**src/rtl/target_tx.sv**
```systemverilog
// target_tx: HDR-DDR target-side SDA serializer for preamble, data, parity, token and CRC words.
// Build option TARGET_TX_CRC_EN enables the token/CRC modes and the o_crc_data byte tap.
module target_tx #(
  parameter int DATA_W = 8
) (
  input  logic              i_sys_clk,
  input  logic              i_sys_rst,
  input  logic              i_sclgen_scl_pos_edge,
  input  logic              i_sclgen_scl_neg_edge,
  input  logic              i_ddrccc_tx_en,
  input  logic [3:0]        i_ddrccc_tx_mode,
  input  logic              i_ddrccc_pre_value,
  input  logic [DATA_W-1:0] i_regf_tx_data,
  input  logic [4:0]        i_crc_value,
  output logic              o_sdahnd_tx_sda,
  output logic              o_sdahnd_tx_oe,
  output logic              o_ddrccc_tx_mode_done,
  output logic [DATA_W-1:0] o_crc_data,
  output logic              o_crc_data_valid
);

  localparam logic [3:0] MODE_PRE   = 4'b0001;
  localparam logic [3:0] MODE_DATA  = 4'b0010;
  localparam logic [3:0] MODE_PAR   = 4'b0100;
  localparam logic [3:0] MODE_TOKEN = 4'b0101;
  localparam logic [3:0] MODE_CRC   = 4'b0110;
  localparam logic [3:0] MODE_SPRE  = 4'b1001;

  logic [3:0]        mode_prev;
  logic [2:0]        count;
  logic [2:0]        count_eff;
  logic [2:0]        last_idx;
  logic              mode_act;
  logic              edge_evt;
  logic              last_bit;
  logic              bit_val;
  logic              par1;
  logic              par0;
  logic [DATA_W-1:0] shift_reg;
  logic [DATA_W-1:0] d1;
  logic [DATA_W-1:0] d2;
  logic              first_byte_full;
  logic              sda;
  logic              oe;
  logic              done;

`ifdef TARGET_TX_CRC_EN
  logic [4:0]        crc_hold;
  logic [DATA_W-1:0] crc_data;
  logic              crc_valid;
`else
  logic              crc_unused;
  assign crc_unused = ^i_crc_value;
`endif

  assign edge_evt  = i_sclgen_scl_pos_edge | i_sclgen_scl_neg_edge;
  // A new mode always starts from bit 0, even if the old one was mid-word.
  assign count_eff = (i_ddrccc_tx_mode != mode_prev) ? 3'd0 : count;
  assign last_bit  = (count_eff == last_idx);

  assign par1 = d1[7] ^ d1[5] ^ d1[3] ^ d1[1] ^ d2[7] ^ d2[5] ^ d2[3] ^ d2[1];
  assign par0 = ~(d1[6] ^ d1[4] ^ d1[2] ^ d1[0] ^ d2[6] ^ d2[4] ^ d2[2] ^ d2[0]);

  always_comb begin
    mode_act = 1'b1;
    last_idx = 3'd0;
    bit_val  = 1'b1;
    case (i_ddrccc_tx_mode)
      MODE_PRE: begin
        last_idx = 3'd0;
        bit_val  = i_ddrccc_pre_value;
      end
      MODE_DATA: begin
        last_idx = 3'd7;
        bit_val  = (count_eff == 3'd0) ? i_regf_tx_data[DATA_W-1]
                                       : shift_reg[3'd7 - count_eff];
      end
      MODE_PAR: begin
        last_idx = 3'd1;
        bit_val  = count_eff[0] ? par0 : par1;
      end
      MODE_SPRE: begin
        last_idx = 3'd1;
        bit_val  = count_eff[0];
      end
`ifdef TARGET_TX_CRC_EN
      MODE_TOKEN: begin
        last_idx = 3'd3;
        bit_val  = ~count_eff[1];
      end
      MODE_CRC: begin
        last_idx = 3'd4;
        bit_val  = (count_eff == 3'd0) ? i_crc_value[4] : crc_hold[3'd4 - count_eff];
      end
`endif
      default: mode_act = 1'b0;
    endcase
  end

  // Stage p0: bit counter, SDA/OE registers and the D1/D2 parity pair
  always_ff @(posedge i_sys_clk) begin
    if (!i_sys_rst) begin
      mode_prev       <= 4'b0000;
      count           <= 3'd0;
      sda             <= 1'b1;
      oe              <= 1'b0;
      done            <= 1'b0;
      shift_reg       <= '0;
      d1              <= '0;
      d2              <= '0;
      first_byte_full <= 1'b0;
`ifdef TARGET_TX_CRC_EN
      crc_hold        <= 5'd0;
      crc_data        <= '0;
      crc_valid       <= 1'b0;
`endif
    end else begin
      mode_prev <= i_ddrccc_tx_mode;
      done      <= 1'b0;
`ifdef TARGET_TX_CRC_EN
      crc_valid <= 1'b0;
`endif
      if (!i_ddrccc_tx_en || !mode_act) begin
        count <= 3'd0;
        sda   <= 1'b1;
        oe    <= 1'b0;
      end else begin
        oe    <= 1'b1;
        count <= count_eff;
        if (edge_evt) begin
          sda   <= bit_val;
          count <= last_bit ? 3'd0 : count_eff + 3'd1;
          done  <= last_bit;
          if (i_ddrccc_tx_mode == MODE_DATA && count_eff == 3'd0) begin
            shift_reg <= i_regf_tx_data;
          end
          if (i_ddrccc_tx_mode == MODE_DATA && last_bit) begin
            if (first_byte_full) begin
              d2 <= shift_reg;
            end else begin
              d1 <= shift_reg;
            end
            first_byte_full <= ~first_byte_full;
`ifdef TARGET_TX_CRC_EN
            crc_data  <= shift_reg;
            crc_valid <= 1'b1;
`endif
          end
          if (i_ddrccc_tx_mode == MODE_PAR && last_bit) begin
            first_byte_full <= 1'b0;
          end
`ifdef TARGET_TX_CRC_EN
          if (i_ddrccc_tx_mode == MODE_CRC && count_eff == 3'd0) begin
            crc_hold <= i_crc_value;
          end
`endif
        end
      end
    end
  end

  assign o_sdahnd_tx_sda       = sda;
  assign o_sdahnd_tx_oe        = oe;
  assign o_ddrccc_tx_mode_done = done;
`ifdef TARGET_TX_CRC_EN
  assign o_crc_data            = crc_data;
  assign o_crc_data_valid      = crc_valid;
`else
  assign o_crc_data            = '0;
  assign o_crc_data_valid      = 1'b0;
`endif

endmodule

```
**config.mk**
```make
export PLATFORM = asap7
export DESIGN_NAME = target_tx
export DESIGN_NICKNAME = d
export VERILOG_FILES = /design/src/rtl/target_tx.sv
export SDC_FILE = /design/constraint.sdc
export NUM_CORES = 1
export LEC_CHECK = 0
export ABC_AREA = 1
export BUFFER_PORTS_ARGS = -buffer_cell BUFx4_ASAP7_75t_R
export CORE_MARGIN = 1
export CORE_UTILIZATION = 32
export CORNER = BC
export DETAILED_ROUTE_END_ITERATION = 8
export GPL_ROUTABILITY_DRIVEN = 0
export PLACE_DENSITY = 0.54
export SYNTH_ARGS = -nofsm -noshare
export SYNTH_HDL_FRONTEND = slang
export SYNTH_SLANG_ARGS = --single-unit
```
**constraint.sdc**
```tcl
# times in ps, capacitances in fF
create_clock -name i_sys_clk -period 305 [get_ports i_sys_clk]
set_input_delay 0 -clock i_sys_clk [delete_from_list [all_inputs] [get_ports i_sys_clk]]
set_output_delay 0 -clock i_sys_clk [all_outputs]
set_load 1 [all_outputs]
```
==> flow_summary.yaml, run 1 <==
status:
  status: "complete, no violations"
layout:
  utilization: 0.399
  final_cell_mix: "BUFx2 (55), INVx1 (44), AOI21x1 (37), OAI21x1 (35), DFFHQNx1 (35)"
  seqCellArea_um2: 10.2
  area_growth_pct: 21.8
  final_nets: 363
  layout-drive-gt1-share: 0.349
  multi_input_area_um2: 20.8
  layout_commonest_cell: "BUFx2"
  num-fill-cells: 559
  num_antenna_cells: 0
  finalNonFillerCells: 417
sta:
  setup_viol: 0
  slew-limit-headroom: 0.699
  min_period_over_period: 0.871
  fmax_ghz: 3.76
  holdWs_ps: 1.02
  hold_viol: 0
  rsz0062_at_grt: "no"
  tns_ps: 0
  worstMarginPinSlew_ps: 96.4
  drv_slew: 0
  period_needed_ps: 266
  final.setup.worst_slack_ps: 39.2
  clock_skew_ps: 3.19
worst_setup_path:
  crit_type: "flop to flop"
  critPathMaxFanout: 16
  cp-start-kind: "flop"
  slowest_stage: "DFFHQNx1"
  path_cells: "XOR2x1 > NAND2x2 > NOR2x2 > NAND2x2 > XOR2x2 > NOR2x2 > NAND2x2 > OAI21x1 > AOI21x1"
  arrival_ps: 293
  cpPeakStageDelay_ps: 46
  cp_top_family: "simple AND/OR/NAND/NOR gates"
  end_kind: "flop"
  path_buf_inv: 0
  crit_required_ps: 332
  crit_path_frequent_cell: "NAND2x2"
synthesis:
  yosys_warnings: 1
  syn_area_um2: 35.0
  yosysUniqueCellTypes: 25
  synth_cells: 272
  seq_area_frac_synth: 0.292
  ys_ff_latch: 35
  syn_area_per_cell_um2: 0.129
grt:
  grt_overflow: 0
  grt_pass1_wl_um: 984
  grt_use_total: 0.0496
  first_global_vias: 2293
  grt_max_degree: 18
routing:
  drt_iter0_drc: 15
  drc_errors: 0
  first_pass_iters: 2
  via_count: 2281
  wirelength_um: 577
  routedWlPerCell_um: 1.38
  vias_per_cell: 5.47
  antenna_left: 0
pwr:
  max-vdd-ir-drop_uv: 3720
  p_leak_nw: 26.2
  p_switching_mw: 0.0927
  seq_power_share: 0.451
  p_clk_frac: 0.396
  power.density_nw_per_um2: 9090
  power_frac_comb: 0.153
  switching_share: 0.239
  internal-power_mw: 0.295
clock_network:
  cts_root_buf: "BUFx2"
  cts_tree: "built"
  insertion_delay_ps: 39
  clkSlewWorstSetupHoldPaths_ps: 25
  clockBufferDepth: 2
  htreeDepth: 2
  cts_setup_buffers: 0
  cts_made_buffers: 5
  clock_sinks: 35
placed_design:
  dp_hpwl_um: 429
  numPortBuffers: 20
  dp_worst_setup_slack_ps: 45.7
  dp_cells: 360
floorplanning:
  rows: 38
  start_util: 0.327
  die_w_um: 12.5
  ioPinCount: 35
  dieArea_um2: 155
  fp.dieH_um: 12.5
  coreArea_um2: 107
hold_path:
  holdCritPathClass: "input pin to flop"
job:
  drv_cap: 0
## per-stage QoR
stage                     area, um2  total power, mW
after global placement         38.0            0.230
final                          42.6            0.388
after floorplan                35.4            0.222
after CTS                      42.6            0.391
after global routing           42.6            0.399
after detailed placement       38.0            0.230
## synth_stat cells
library cell	number	area (um2)
AOI21x1	37	4.32
OAI21x1	35	4.08
BUFx4	2	0.204
XNOR2x2	6	0.962
BUFx12f	1	0.262
XOR2x1	1	0.175
INVx1	44	1.92
OR4x2	1	0.117
XOR2x2	14	2.25
NOR2x1	16	1.40
OR3x4	1	0.131
BUFx2	13	0.948
INVx2	1	0.0583
AND2x2	7	0.612
NOR3x2	1	0.292
AND3x1	6	0.525
DFFHQNx1	35	10.2
NAND3x1	21	3.37
AO21x1	2	0.175
OA21x2	1	0.102
NOR2x2	2	0.292
BUFx6f	4	0.583
TIELOx1	1	0.0437
NAND2x2	4	0.583
NAND2x1	16	1.40
## cell families (layout without fill, tap and decap cells)
family	after synthesis	after routing	synth area share
AOI/OAI and AO/OA	75	75	0.248
buffers and inverters	65	126	0.114
and+or+nand+nor	75	75	0.249
DFF	35	35	0.292
other	1	9	0.00125
xor gates and xnor gates	21	21	0.0966
## power groups by stage
stage,Combinational [mW],Sequential [mW],Clock (mW)
after floorplan,0.0402,0.182,0
after global placement,0.0483,0.182,0
after detailed placement,0.0483,0.182,0
after CTS,0.0597,0.175,0.157
after global routing,0.0625,0.175,0.161
final,0.0594,0.175,0.154
## layer usage
metal / global-route usage / part of all wire / routed length, um
M2: 0.113 / 0.44 / 256
M3: 0.0961 / 0.47 / 273
M4: 0.0183 / 0.049 / 28
M5: 0.0149 / 0.033 / 19
M6: 0 / 0 / 0
M7: 0 / 0 / 0
## timing repair
action                    CTS  global route
hold endpoints to repair   16             0
hold buffers               49             0
resized for setup           0             0
## path summary, 6_finish.rpt
check / from / slack [ps] / end / cells past startpoint
hold reg to reg: d1[1] / 46 / d1[1] / 3
setup reg to reg: mode_prev[2] / 39 / d1[3] / 9
setup / recovery: mode_prev[2] / 39 / d1[3] / 9
hold / removal: i_sclgen_scl_neg_edge / 1 / o_sdahnd_tx_sda / 5
## worst reg2reg max path: stages, from the launching register on
cell      delay [ps]
DFFHQNx1          46
XOR2x1            23
NAND2x2           11
NOR2x2            22
NAND2x2           29
XOR2x2            40
NOR2x2            16
NAND2x2           36
OAI21x1           21
AOI21x1            9
## layout make-up
class,count,area share
multi-input combinational,171,0.487
clock buffer,8,0.0260
sequential,35,0.239
inverter,45,0.0465
tap,76,0.0520
tie,9,0.00923
timing repair buffer,73,0.140
Power figures use the tool's default switching activity.
==> run 2, diff against run 1 <==
- CORE_MARGIN: 1 -> 0.5
- PLACE_DENSITY: 0.54 -> 0.52
- clock period: 305 -> 270 ps (I/O delays scaled with it)
==> run 2 against run 1 <==
Cell area grew 1.2%. Combinational power is 14% higher. Worst hold slack improved by 0.41 ps. Maximum frequency rose by 4.4%. Sequential share of layout area shrank 0.28 points. Via count decreased by 0.70%. Wire length decreased by 0.17%. Setup slack worse by 24 ps. Critical path type unchanged. Global-route usage up 0.91 points. Sequential cell count did not move. Die area down 15%. Critical endpoint is now d1[7].
==> flow_summary.yaml, run 2 (synthesis results as in run 1) <==
status:
  status: "complete, no violations"
worst_setup_path:
  crit_start: "mode_prev[2]"
  critPathMaxFanout: 16
  cp_top_family: "simple AND/OR/NAND/NOR gates"
  arrival_ps: 283
  crit_type: "flop to flop"
  timing.rr.start: "mode_prev[2]"
  cpPeakStageDelay_ps: 48
  crit_required_ps: 298
  slowest_stage: "DFFHQNx1"
  cp-start-kind: "flop"
  path_buf_inv: 0
  end_kind: "flop"
  path_cells: "XNOR2x2 > NOR2x1 > NAND2x1 > NOR2x1 > OAI21x1 > NOR2x2 > NAND2x2 > OAI21x1 > AOI21x1"
placed_design:
  dp_hpwl_um: 416
  numPortBuffers: 20
  placed_area_um2: 38.1
floorplanning:
  fp.dieH_um: 11.5
  coreArea_um2: 106
  start_util: 0.329
  rows: 38
  die_w_um: 11.5
  ioPinCount: 35
  dieArea_um2: 131
grt:
  grt_overflow: 0
  grt_max_degree: 18
  grt_use_total: 0.0587
  grt_pass1_wl_um: 1000
  first_global_vias: 2304
hold_path:
  min_from: "i_sclgen_scl_neg_edge"
  holdCritPathClass: "input pin to flop"
job:
  drv_cap: 0
sta:
  min_period_over_period: 0.943
  slew-limit-headroom: 0.512
  rsz0062_at_grt: "no"
  fmax_ghz: 3.93
  worstMarginPinSlew_ps: 156
  period_needed_ps: 255
  tns_ps: 0
  clock_skew_ps: 3.21
  hold_viol: 0
  holdWs_ps: 1.43
  setup_viol: 0
  drv_slew: 0
routing:
  drt_iter0_drc: 17
  via_count: 2265
  vias_per_cell: 5.42
  drc_errors: 0
  antenna_left: 0
  first_pass_iters: 2
  routedWlPerCell_um: 1.38
  wirelength_um: 576
layout:
  final_nets: 364
  num_antenna_cells: 0
  layout_commonest_cell: "BUFx2"
  layout-drive-gt1-share: 0.351
  utilization: 0.406
  postLayoutCellArea_um2: 43.2
  area_growth_pct: 23.3
  final_cell_mix: "BUFx2 (54), INVx1 (44), AOI21x1 (37), OAI21x1 (35), DFFHQNx1 (35)"
clock_network:
  clkSlewWorstSetupHoldPaths_ps: 28
  htreeDepth: 2
  clock_sinks: 35
  cts_root_buf: "BUFx2"
  cts_made_buffers: 5
  cts_tree: "built"
  clockBufferDepth: 2
  insertion_delay_ps: 40
  cts_resized: 0
  cts_setup_buffers: 0
pwr:
  p_leak_nw: 26.9
  power.density_nw_per_um2: 11400
  max-vdd-ir-drop_uv: 4400
-- run 2: changes by cell type in the layout (fill, tap and decap cells not counted) --
cell and delta:
BUFx2 -1, BUFx24 +1, BUFx6f +1
-- run 2: path summary, 6_finish.rpt --
| kind | endpoint | cells past startpoint | slack [ps] |
|---|---|---|---|
| worst max-delay path | d1[7] | 9 | 15 |
| worst min-delay path | o_sdahnd_tx_sda | 5 | 1 |
| worst max register to register | d1[7] | 9 | 15 |
| worst min register to register | d1[1] | 3 | 47 |
-- run 2: through the flow --
| stage | instances | power [mW] | setup WS (ps) |
|---|---|---|---|
| floorplan | 280 | 0.251 | 29.0 |
| global placement | 361 | 0.260 | 20.7 |
| detailed placement | 361 | 0.260 | 21.4 |
| CTS | 418 | 0.492 | 15.4 |
| global route | 418 | 0.503 | 1.89 |
| finish | 418 | 0.491 | 15.3 |
-- run 2: cell type report --
cell class	count	area (um2)
fill	554	63.2
multi-input combinational	171	20.8
sequential	35	10.2
timing repair buffer	74	6.11
tap	76	2.22
inverter	45	1.98
clock buffer	8	1.47
tie	9	0.394
-- run 2: worst min-delay path: cells and delay by family --
| kind | cells | cell delay (ps) |
|---|---|---|
| buffers and inverters | 2 | 32 |
| AOI/OAI and AO/OA | 1 | 8 |
| and+or+nand+nor | 2 | 14 |
-- run 2: metal layers --
metal	wire length (um)	part of all wire	up-vias	GRT usage
M2	262	0.45	1207	0.137
M3	275	0.48	60	0.115
M1	-	-	982	-
M5	13	0.023	0	0.0152
M6	0	0	0	0
M4	24	0.042	16	0.0190
M7	0	0	-	0
-- run 2: what timing repair did --
action	CTS	global route
hold endpoints to repair	16	0
setup endpoints to repair	0	0
hold buffers	49	0
-- run 2: report_power, final --
group	switching, mW	internal (mW)
combinational	0.0336	0.0339
clock	0.0774	0.149
sequential	0.00158	0.196
total	0.113	0.378
==> run 3, diff against run 2 <==
- PLACE_DENSITY: 0.52 -> default
==> run 3 against run 2 <==
Via count about the same. Cell area down 1.2%. Critical endpoint is now d1[3]. Sequential cell count unchanged. First-iteration DRC count down 35%. Critical path depth unchanged. Largest cell class unchanged. Cell count unchanged. Sequential share of layout area up 0.28 points. Core utilization down 0.48 points. Maximum frequency down 0.81%. Wire length unchanged. Count of clock-buffer cells in the layout down 2.
==> flow_summary.yaml, run 3 (synthesis results as in run 1) <==
routing:
  routedWlPerCell_um: 1.38
  via_count: 2263
  wirelength_um: 576
  vias_per_cell: 5.41
  drt_iter0_drc: 11
  first_pass_iters: 2
  drc_errors: 0
  antenna_left: 0
clock_network:
  clock_sinks: 35
  cts_setup_buffers: 0
  cts_root_buf: "BUFx2"
  clkSlewWorstSetupHoldPaths_ps: 28
  insertion_delay_ps: 40
  htreeDepth: 2
  cts_made_buffers: 5
  clockBufferDepth: 2
  cts_tree: "built"
layout:
  final_nets: 365
  finalNonFillerCells: 418
  layout_commonest_cell: "BUFx2"
  num-fill-cells: 538
  final_cell_mix: "BUFx2 (54), INVx1 (44), AOI21x1 (37), OAI21x1 (35), DFFHQNx1 (35)"
  num_antenna_cells: 0
  utilization: 0.401
  layout-drive-gt1-share: 0.351
  area_growth_pct: 21.8
sta:
  tns_ps: 0
  holdWs_ps: 2.67
  hold_viol: 0
  clock_skew_ps: 4.17
  rsz0062_at_grt: "no"
  drv_slew: 0
  fmax_ghz: 3.89
  min_period_over_period: 0.951
  period_needed_ps: 257
  slew-limit-headroom: 0.766
  worstMarginPinSlew_ps: 74.8
  setup_viol: 0
floorplanning:
  die_w_um: 11.5
  dieArea_um2: 131
  coreArea_um2: 106
  fp.dieH_um: 11.5
  ioPinCount: 35
  rows: 38
  start_util: 0.329
worst_setup_path:
  cpPeakStageDelay_ps: 48
  critPathMaxFanout: 16
  arrival_ps: 284
  crit_required_ps: 297
  end_kind: "flop"
  cp_top_family: "simple AND/OR/NAND/NOR gates"
  path_buf_inv: 0
  cp-start-kind: "flop"
  path_cells: "XNOR2x2 > NOR2x1 > NAND2x1 > NOR2x1 > OAI21x1 > NOR2x2 > NAND2x2 > OAI21x1 > AOI21x1"
  slowest_stage: "DFFHQNx1"
  crit_type: "flop to flop"
job:
  drv_cap: 0
grt:
  first_global_vias: 2363
  grt_use_total: 0.0603
  grt_max_degree: 18
  grt_pass1_wl_um: 1030
  grt_overflow: 0
hold_path:
  holdCritPathClass: "input pin to flop"
placed_design:
  dp_cells: 362
  dp_hpwl_um: 403
  numPortBuffers: 20
pwr:
  power_frac_comb: 0.164
  seq_power_share: 0.477
  power.density_nw_per_um2: 9700
  switching_share: 0.260
  p_clk_frac: 0.359
  max-vdd-ir-drop_uv: 2990
  p_leak_nw: 26.4
  p_switching_mw: 0.108
  internal-power_mw: 0.306
status:
  status: "complete, no violations"
## run 3: cell types whose count changed in the layout (fill, tap and decap cells not counted), sizes merged
| cell | change |
|---|---|
| BUF | -1 |
| INV | +1 |
## run 3: routing by layer
metal  vias to the layer above  routed length, um  global-route usage
M4                          17                 18              0.0166
M1                         982                  -                   -
M2                        1211                241               0.131
M5                           0                 18              0.0199
M6                           0                  0                   0
M7                           -                  0                   0
M3                          53                297               0.125
## run 3: path summary, 6_finish.rpt
check | start | to | slack [ps] | cells after the start
setup reg to reg | mode_prev[2] | d1[3] | 13 | 9
hold / removal | i_sys_rst | first_byte_full | 3 | 4
setup / recovery | mode_prev[2] | d1[3] | 13 | 9
hold reg to reg | d1[1] | d1[1] | 47 | 3
## run 3: timing repair
action / CTS / global route
hold buffers: 48 / 1
hold endpoints to repair: 15 / 1
resized for setup: 0 / 0
## run 3: cell type report
| type | instances | area, um2 | area share |
|---|---|---|---|
| Multi-Input combinational cell | 171 | 20.8 | 0.487 |
| Sequential cell | 35 | 10.2 | 0.239 |
| Timing Repair Buffer | 75 | 6.20 | 0.145 |
| Tap cell | 76 | 2.22 | 0.0520 |
| Inverter | 45 | 1.98 | 0.0465 |
| Clock buffer | 6 | 0.802 | 0.0188 |
| Tie cell | 9 | 0.394 | 0.00923 |
| Clock inverter | 1 | 0.0729 | 0.00171 |
## run 3: through the flow
stage	power, mW	instance area, um2	worst slack (ps)
after detailed placement	0.260	38.2	21.7
after global routing	0.426	42.6	4.16
after CTS	0.415	42.6	16.1
after global placement	0.260	38.2	22.2
after floorplan	0.251	35.4	29.0
final	0.414	42.6	13.2
## run 3: power groups by stage
stage	registers, mW	clock network (mW)	logic, mW
finish	0.197	0.149	0.0677
floorplan	0.205	0	0.0454
CTS	0.197	0.150	0.0675
global route	0.198	0.157	0.0711
detailed placement	0.205	0	0.0550
global placement	0.205	0	0.0545
## run 3: worst min-delay path, stage by stage
cell and delay [ps]:
BUFx2 11, BUFx4 26, NAND2x1 13, NOR2x1 6
